File: src/rtl/lcd_pkg.sv
// Shared LCD1602 definitions for the read and write paths: bus-phase states,
// register-select codes, busy-flag bit position and a counter-width helper.
package lcd_pkg;

   typedef enum logic [1:0] {
      StIdle,
      StSetup,
      StEHigh,
      StHold
   } lcd_state_e;

   localparam logic        RS_IR  = 1'b0;
   localparam logic        RS_DR  = 1'b1;
   localparam int unsigned BF_BIT = 7;

   // Bits needed to hold the largest of four counts without wrapping.
   function automatic int unsigned cnt_width(input int unsigned a, input int unsigned b,
                                             input int unsigned c, input int unsigned d);
      int unsigned m;
      m = a;
      if (b > m) m = b;
      if (c > m) m = c;
      if (d > m) m = d;
      return (m < 1) ? 1 : $clog2(m + 1);
   endfunction

endpackage

File: src/rtl/lcd_timer.sv
// Loadable down-counter for bus-phase timing; saturates at zero and flags it.
module lcd_timer #(
   parameter int unsigned W = 2
) (
   input  logic         clk,
   input  logic         rst,
   input  logic         load,
   input  logic [W-1:0] load_val,
   output logic         zero
);

   logic [W-1:0] cnt_q;

   always_ff @(posedge clk or negedge rst) begin
      if (!rst) begin
         cnt_q <= '0;
      end else if (load) begin
         cnt_q <= load_val;
      end else if (cnt_q != '0) begin
         cnt_q <= cnt_q - W'(1);
      end
   end

   assign zero = (cnt_q == '0);

endmodule

File: src/rtl/lcd_reader.sv
// LCD1602 read-cycle generator (SETUP/EHIGH/HOLD) with registered bus outputs.
// Optional busy-flag polling is built when LCD_BUSY_POLL_EN is defined.
module lcd_reader
   import lcd_pkg::*;
#(
   parameter int unsigned T_AS     = 1,
   parameter int unsigned T_PW     = 2,
   parameter int unsigned T_H      = 1,
   parameter int unsigned POLL_MAX = 255
) (
   input  logic       clk,
   input  logic       rst,
   input  logic       req,
   input  logic       req_rs,
   input  logic [7:0] db_in,
   input  logic       poll,
   output logic       e,
   output logic       rs,
   output logic       rw,
   output logic       busy,
   output logic       rd_valid,
   output logic [7:0] rd_data,
   output logic       poll_done,
   output logic       poll_timeout
);

   localparam int unsigned CW = cnt_width(T_AS, T_PW, T_H, POLL_MAX);

   lcd_state_e    state_q;
   logic          tmr_load;
   logic [CW-1:0] tmr_val;
   logic          tmr_zero;
   logic          poll_start;
   logic          poll_again;
   logic          start;

`ifdef LCD_BUSY_POLL_EN
   logic          poll_mode_q;
   logic [CW-1:0] poll_cnt_q;

   assign poll_start = (state_q == StIdle) && poll;
   // Another read only while the busy flag is still set and reads remain.
   assign poll_again = poll_mode_q && rd_data[BF_BIT] && (poll_cnt_q < CW'(POLL_MAX));

   always_ff @(posedge clk or negedge rst) begin
      if (!rst) begin
         poll_mode_q  <= 1'b0;
         poll_cnt_q   <= '0;
         poll_done    <= 1'b0;
         poll_timeout <= 1'b0;
      end else begin
         poll_done    <= 1'b0;
         poll_timeout <= 1'b0;
         if (poll_start) begin
            poll_mode_q <= 1'b1;
            poll_cnt_q  <= '0;
         end else if (poll_mode_q && (state_q == StEHigh) && tmr_zero) begin
            poll_cnt_q <= poll_cnt_q + CW'(1);
         end else if (poll_mode_q && (state_q == StHold) && tmr_zero && !poll_again) begin
            poll_mode_q <= 1'b0;
            if (rd_data[BF_BIT]) poll_timeout <= 1'b1;
            else                 poll_done    <= 1'b1;
         end
      end
   end
`else
   logic unused_poll;

   assign unused_poll  = poll;
   assign poll_start   = 1'b0;
   assign poll_again   = 1'b0;
   assign poll_done    = 1'b0;
   assign poll_timeout = 1'b0;
`endif

   assign start = req | poll_start;

   always_comb begin
      tmr_load = 1'b0;
      tmr_val  = '0;
      unique case (state_q)
         StIdle: begin
            if (start) begin
               tmr_load = 1'b1;
               tmr_val  = CW'(T_AS - 1);
            end
         end
         StSetup: begin
            if (tmr_zero) begin
               tmr_load = 1'b1;
               tmr_val  = CW'(T_PW - 1);
            end
         end
         StEHigh: begin
            if (tmr_zero) begin
               tmr_load = 1'b1;
               tmr_val  = CW'(T_H - 1);
            end
         end
         StHold: begin
            if (tmr_zero && poll_again) begin
               tmr_load = 1'b1;
               tmr_val  = CW'(T_AS - 1);
            end
         end
         default: ;
      endcase
   end

   lcd_timer #(
      .W (CW)
   ) u_timer (
      .clk      (clk),
      .rst      (rst),
      .load     (tmr_load),
      .load_val (tmr_val),
      .zero     (tmr_zero)
   );

   always_ff @(posedge clk or negedge rst) begin
      if (!rst) begin
         state_q  <= StIdle;
         e        <= 1'b0;
         rs       <= RS_IR;
         rw       <= 1'b0;
         busy     <= 1'b0;
         rd_valid <= 1'b0;
         rd_data  <= 8'h00;
      end else begin
         rd_valid <= 1'b0;
         unique case (state_q)
            StIdle: begin
               if (start) begin
                  state_q <= StSetup;
                  rs      <= poll_start ? RS_IR : req_rs;
                  rw      <= 1'b1;
                  busy    <= 1'b1;
               end
            end
            StSetup: begin
               if (tmr_zero) begin
                  state_q <= StEHigh;
                  e       <= 1'b1;
               end
            end
            StEHigh: begin
               if (tmr_zero) begin
                  state_q  <= StHold;
                  e        <= 1'b0;
                  rd_data  <= db_in;
                  rd_valid <= 1'b1;
               end
            end
            StHold: begin
               if (tmr_zero) begin
                  if (poll_again) begin
                     state_q <= StSetup;
                  end else begin
                     state_q <= StIdle;
                     rw      <= 1'b0;
                     busy    <= 1'b0;
                  end
               end
            end
            default: state_q <= StIdle;
         endcase
      end
   end

endmodule

File: config.mk
export PLATFORM = asap7
export DESIGN_NAME = lcd_reader
export DESIGN_NICKNAME = d
export VERILOG_FILES = /design/src/rtl/lcd_pkg.sv /design/src/rtl/lcd_timer.sv /design/src/rtl/lcd_reader.sv
export SDC_FILE = /design/constraint.sdc
export NUM_CORES = 1
export LEC_CHECK = 0
export BUFFER_PORTS_ARGS = -buffer_cell BUFx2_ASAP7_75t_R
export CAP_MARGIN = 30
export CORE_UTILIZATION = 45
export CORNER = BC
export DETAILED_ROUTE_END_ITERATION = 10
export PLACE_DENSITY = 0.72
export RECOVER_POWER = 25
export SLEW_MARGIN = 25
export SYNTH_ARGS = -nofsm -noshare
export SYNTH_HDL_FRONTEND = slang
export SYNTH_SLANG_ARGS = --single-unit
File: constraint.sdc
# times in ps, capacitances in fF
create_clock -name clk -period 410 [get_ports clk]
set_input_delay 82 -clock clk [delete_from_list [all_inputs] [get_ports clk]]
set_output_delay 82 -clock clk [all_outputs]
set_load 0.5 [all_outputs]
==> results of run 1 <==
==> stage by stage <==
stage,instances,hold slack (ps)
finish,188,38.7
global placement,184,38.5
detailed placement,184,38.8
floorplan,127,37.3
global route,188,39.9
CTS,188,38.7
==> flip-flops by register name, summed over array words and instances (netlist names) <==
signal / flops
rs: 1
rd_valid: 1
state_q: 2
rd_data: 8
u_timer.cnt_q: 8
e: 1
busy: 1
==> power breakdown <==
group	total, mW	switching [mW]	internal, mW
registers	0.155	0.0354	0.120
logic	0.162	0.0748	0.0876
clock network	0.0457	0.0248	0.0210
==> final cells by class <==
class / instances / area [µm²]
clock buffer: 4 / 0.394
fill: 186 / 14.2
inverter: 17 / 0.744
multi-input combinational: 55 / 5.70
sequential: 22 / 8.34
tap: 42 / 1.22
tie: 24 / 1.05
timing repair buffer: 24 / 1.75
==> cells by family (layout without fill, tap and decap cells) <==
family,count (synthesis),after routing
xor gates and xnor gates,1,1
AOI/OAI and AO/OA,23,23
and+or+nand+nor,31,31
other,2,24
DFF,22,22
buffers and inverters,26,45
==> routing by layer <==
| layer | wire [µm] | up-vias |
|---|---|---|
| M5 | 14 | 0 |
| M2 | 92 | 569 |
| M1 | - | 386 |
| M7 | 0 | - |
| M4 | 25 | 17 |
| M6 | 0 | 0 |
| M3 | 111 | 55 |
==> worst max-delay path, cell delays in order (launching register included) <==
cell	delay, ps
DFFASRHQNx1	63
AND4x1	47
AND4x1	74
AO21x2	30
==> synth_stat cells <==
library cell / number
DFFASRHQNx1: 22
INVx1: 17
NOR2x1: 11
AO21x2: 6
OA21x2: 6
AND3x1: 4
BUFx2: 4
NAND2x1: 4
AND2x2: 3
AND4x1: 3
AO21x1: 3
AOI21x1: 3
BUFx6f: 3
NAND3x1: 3
AOI211x1: 2
OR3x1: 2
AOI22x1: 1
BUFx12f: 1
BUFx3: 1
OA211x2: 1
OAI21x1: 1
OR2x2: 1
TIEHIx1: 1
TIELOx1: 1
XNOR2x2: 1
==> worst min path at each step <==
| stage | end | slack, ps | cells after the start |
|---|---|---|---|
| finish | busy | 39 | 1 |
| global route | busy | 40 | 1 |
| CTS | busy | 39 | 1 |
| detailed placement | busy | 39 | 1 |
| global placement | busy | 38 | 1 |
| floorplan | busy | 37 | 1 |
==> metrics.cfg, run 1 <==
[grt]
grt_use_m2 = 0.113
grt_pass1_wl_um = 417
m4_usage = 0.0219
grt_busiest_layer = M2
grt_util_m3 = 0.0998
grt_usage = 0.0532
grt_max_degree = 23
grt_remaining_overflow = 0
grt_pass1_vias = 1009

[synthesis]
synth_compound_area_frac = 0.161
synth_cells = 105
yosysTopAreaCell = DFFASRHQNx1
yosys_warnings = 1
avgSynthCellArea_um2 = 0.152
ys_ff_latch = 22
yosys.area_share.adder = 0
ys_seq_area_frac = 0.523
syn_area_um2 = 16.0
synth-xor-area-share = 0.0101
synthTopCellsByArea = DFFASRHQNx1 (52%), NOR2x1 (6.0%), INVx1 (4.7%)
yosysUniqueCellTypes = 25
synth_comb_area_leader = simple AND/OR/NAND/NOR gates
synth-simple-area-share = 0.186
synth_top_area_share = 0.523

[timing]
setup-violations-final = 0
slew_viol_final = 0
rsz0062_at_grt = no
hold_viol = 0
fin_crit_sh = 0.567
finClkSkew_ps = 2.72
timing.final.ws_setup_ps = 178
slew-limit-headroom = 0.621
timing.fmax_ghz = 4.30
period_needed_ps = 232
tightest_slew_ps = 121
setup_tns_ps = 0

[drt]
wl_per_cell_um = 1.30
dr.pass1.iters = 2
drt_wl_total_um = 244
drt_iter0_markers = 8
via_per_inst = 5.46
route.detailed.drc = 0
antenna_left = 0
routed-via-count = 1027

[worst_setup_path]
cp-endpoint = rd_data[2]
start_kind = flop
critPathMaxFanout = 19
r2r_end = rd_data[2]
worstPathArrival_ps = 256
crit_required_ps = 433
critPathKind = reg2reg
cp-startpoint = u_timer.cnt_q[0]
worstSetupEndpointType = flop
r2r-start = u_timer.cnt_q[0]
r2r_slack_ps = 178
reg2regPathDepth = 3

[cts]
numCtsBuffers = 3
cts_setup_buffers = 0
cts_sinks = 22
insertion_delay_ps = 35
cts_tree = built
htreeDepth = 1
post_cts_resized = 0
cts_root_buffer = BUFx2
clockBufferDepth = 2
clk_pin_slew_worst_paths_ps = 28
cts_hold_buf = 0

[layout]
final_common_cell = BUFx2
diodes = 0
layout_common_cells = BUFx2 (27), DFFASRHQNx1 (22), TIEHIx1 (22)
syn_to_final_growth_pct = 20.4
drive_above_1_share = 0.315
fin_nets = 160
final_area_um2 = 19.2
post-route-util = 0.575

[floorplan]
fp.dieH_um = 7.95
io-pin-count = 28
core_area_um2 = 33.4
die-area_um2 = 63.3
initial_utilization = 0.478
rows = 21
dieWidth_um = 7.95

[outcome]
status = finished, final reports clean

[flow_run]
cap_viol_max_count = 0

[placement]
io_buffers = 24
gp_congestion = 0.507
place_area_um2 = 18.8
pre_cts_ws_ps = 184
hpwlAfterDp_um = 187

[power_and_ir_drop]
power.leakage_nw = 8.09
vdd_drop_max_v = 0.0113
power_density_mw_per_mm2 = 18900
p_total_mw = 0.363

[hold_path]
hold_path.class = reg2reg
hp-start = busy

Note: power is estimated with default switching activity, not from simulation.
==> run 2, diff against run 1 <==
- ABC_AREA: unset -> 1
- clock period: 410 -> 237 ps (I/O delays scaled with it)
==> run 2 against run 1 <==
Net effect:
- combinational power increased by 130%
- synthesized area increased by 7.1%
- highest routed layer unchanged
- first-iteration DRC count increased by 13%
- sequential cell count unchanged
- cell area increased by 11%
- largest cell class unchanged
- utilization increased by 1.1 points
- global-route usage increased by 0.22 points
- clock power increased by 73%
- register-to-register slack got worse by 130 ps
- die area increased by 5.3%
- sequential share of layout area decreased by 4.2 points
==> metrics.cfg, run 2 <==
[placement]
pre_cts_ws_ps = 47.9  ; -136 ps
io_buffers = 24  ; unchanged
place_area_um2 = 20.9  ; +11%
gp_congestion = 0.501  ; -1.3%
hpwlAfterDp_um = 215  ; +15%

[flow_run]
cap_viol_max_count = 0  ; unchanged

[layout]
final_area_um2 = 21.3  ; +11%
final_common_cell = NAND2x1
reg_top3 = rd_data (8), u_timer.cnt_q (8), state_q (2)
drive_above_1_share = 0.220  ; -0.0948
post-route-util = 0.586  ; +0.0111
fin_nets = 182  ; +14%
syn_to_final_growth_pct = 24.4
fillers = 190  ; +2.2%
diodes = 0  ; unchanged
layout_common_cells = NAND2x1 (32), BUFx2 (27), DFFASRHQNx1 (22), TIEHIx1 (22), INVx1 (20)

[timing]
whs_ps = 15.2  ; -23.5 ps
rsz0062_at_grt = no
slew_viol_final = 0  ; unchanged
setup-violations-final = 0  ; unchanged
finClkSkew_ps = 2.80  ; +0.0738 ps
period_needed_ps = 194  ; -38.4 ps
timing.fmax_ghz = 5.15  ; +20%
timing.final.ws_setup_ps = 43.0  ; -135 ps
slew-limit-headroom = 0.745  ; +0.125
setup_tns_ps = 0  ; unchanged
hold_viol = 0  ; unchanged
tightest_slew_ps = 81.4  ; -39.9 ps
fin_crit_sh = 0.819  ; +0.252

[cts]
clockBufferDepth = 2  ; unchanged
insertion_delay_ps = 35  ; about the same
cts_hold_buf = 0  ; unchanged
htreeDepth = 1  ; unchanged
cts_setup_buffers = 0  ; unchanged
post_cts_resized = 0  ; unchanged
cts_root_buffer = BUFx2
cts_tree = built
cts_sinks = 22  ; unchanged
clk_pin_slew_worst_paths_ps = 27  ; about the same
numCtsBuffers = 3  ; unchanged

[synthesis]
avgSynthCellArea_um2 = 0.141  ; -7.0%
synth_most_common_cell = NAND2x1
synth_cells = 121  ; +15%
yosysUniqueCellTypes = 18  ; -28%
yosysTopAreaCell = DFFASRHQNx1
yosys_warnings = 1  ; unchanged
synthFlopType = DFFASRHQNx1
netlist_top_cells_count = NAND2x1 (32), DFFASRHQNx1 (22), INVx1 (20), NOR2x1 (12)
synth_top_area_share = 0.488  ; -0.0348
ys_ff_latch = 22  ; unchanged
syn_area_um2 = 17.1  ; +7.1%
async_flop_share = 1.00  ; unchanged
synthTopCellsByArea = DFFASRHQNx1 (49%), NAND2x1 (16%), NOR2x1 (6.1%)
ys_seq_area_frac = 0.488  ; -0.0348

[power_and_ir_drop]
vdd_drop_max_v = 0.00840  ; -25%
power_density_mw_per_mm2 = 33500  ; +77%
power.leakage_nw = 9.70  ; +20%

[outcome]
status = finished, final reports clean

[drt]
drt_iter0_markers = 9  ; +1
routed-via-count = 1068  ; +4.0%
wl_per_cell_um = 1.29  ; -0.78%
via_per_inst = 5.04  ; -7.8%
route.detailed.drc = 0  ; unchanged
antenna_left = 0  ; unchanged
dr.pass1.iters = 2  ; unchanged
drt_wl_total_um = 273  ; +12%

[worst_setup_path]
worstSetupEndpointType = flop
worstPathArrival_ps = 216  ; -40 ps
crit_required_ps = 259  ; -174 ps
critPathMaxFanout = 10  ; -9
critPathKind = reg2reg
start_kind = flop

[floorplan]
initial_utilization = 0.471  ; -0.00650
rows = 22  ; +4.8%
die-area_um2 = 66.6  ; +5.3%
fp.dieH_um = 8.16  ; +2.6%
core_area_um2 = 36.2  ; +8.6%
io-pin-count = 28  ; unchanged
dieWidth_um = 8.16  ; +2.6%

[grt]
grt_usage = 0.0554  ; +0.00217
grt_max_degree = 23  ; unchanged
grt_remaining_overflow = 0  ; unchanged
grt_pass1_wl_um = 464  ; +11%
grt_pass1_vias = 1104  ; +9.4%

[hold_path]
hold_path.class = in2async

==> run 2: cell types whose count changed in the layout (fill, tap and decap cells not counted), sizes merged, moves of 3 or more <==
| cell | change |
|---|---|
| NOR2 | +4 |
| OAI21 | +3 |
| AO21 | -5 |
| NAND2 | +31 |
| OA21 | -5 |
| INV | +3 |
| AND4 | -3 |
==> run 2: critical path, stage by stage (launching register included) <==
cell and delay (ps):
DFFASRHQNx1 59, NAND2x2 22, NOR2x2 24, NAND2x2 30, NOR2x2 29, OAI21x1 14
==> run 2: per-stage QoR <==
step / power, mW / instances
finish: 0.713 / 212
global route: 0.740 / 212
CTS: 0.719 / 212
detailed placement: 0.641 / 208
global placement: 0.633 / 208
floorplan: 0.568 / 143
==> run 2: area by class of cell <==
| type | count | area [µm²] | area share |
|---|---|---|---|
| tie cells | 24 | 1.05 | 0.0494 |
| well taps | 44 | 1.28 | 0.0604 |
| multi-input cells | 74 | 7.57 | 0.356 |
| repair buffers | 24 | 1.75 | 0.0823 |
| clock buffers | 4 | 0.394 | 0.0185 |
| flip-flops and latches | 22 | 8.34 | 0.392 |
| inverters | 20 | 0.875 | 0.0412 |
==> run 2: logic make-up (layout without fill, tap and decap cells) <==
| kind of cell | count (synthesis) | after routing | synth area share |
|---|---|---|---|
| buf+inv | 23 | 48 | 0.0640 |
| other cells | 2 | 24 | 0.00512 |
| flops | 22 | 22 | 0.488 |
| compound gates | 14 | 14 | 0.0879 |
| simple gates | 60 | 60 | 0.355 |
==> run 2: power breakdown <==
part	internal [mW]	leakage, nW	switching [mW]
logic	0.147	6.90	0.217
registers	0.221	2.52	0.0483
clock network	0.0363	0.283	0.0427
total	0.405	9.70	0.308
==> run 2: worst paths after layout <==
| kind | startpoint | to | slack (ps) | cells after the start |
|---|---|---|---|---|
| worst min register to register | e | e | 38 | 1 |
| max in group asynchronous | rst | busy | 200 | 1 |
| min in group clk | db_in[4] | rd_data[4] | 21 | 3 |
| worst min-delay path | rst | u_timer.cnt_q[7] | 15 | 1 |
| worst max-delay path | u_timer.cnt_q[0] | e | 43 | 5 |
| worst max register to register | u_timer.cnt_q[0] | e | 43 | 5 |
==> run 2: per-layer routing <==
layer  global-route usage  vias to the layer above  wire length (µm)  share of wire
M7                      0                        -                 0              0
M6                      0                        0                 0              0
M5                 0.0292                        0                17          0.062
M4                 0.0241                       19                22          0.081
M3                  0.111                       48               137           0.50
M2                  0.109                      572                95           0.35
M1                      -                      429                 -              -
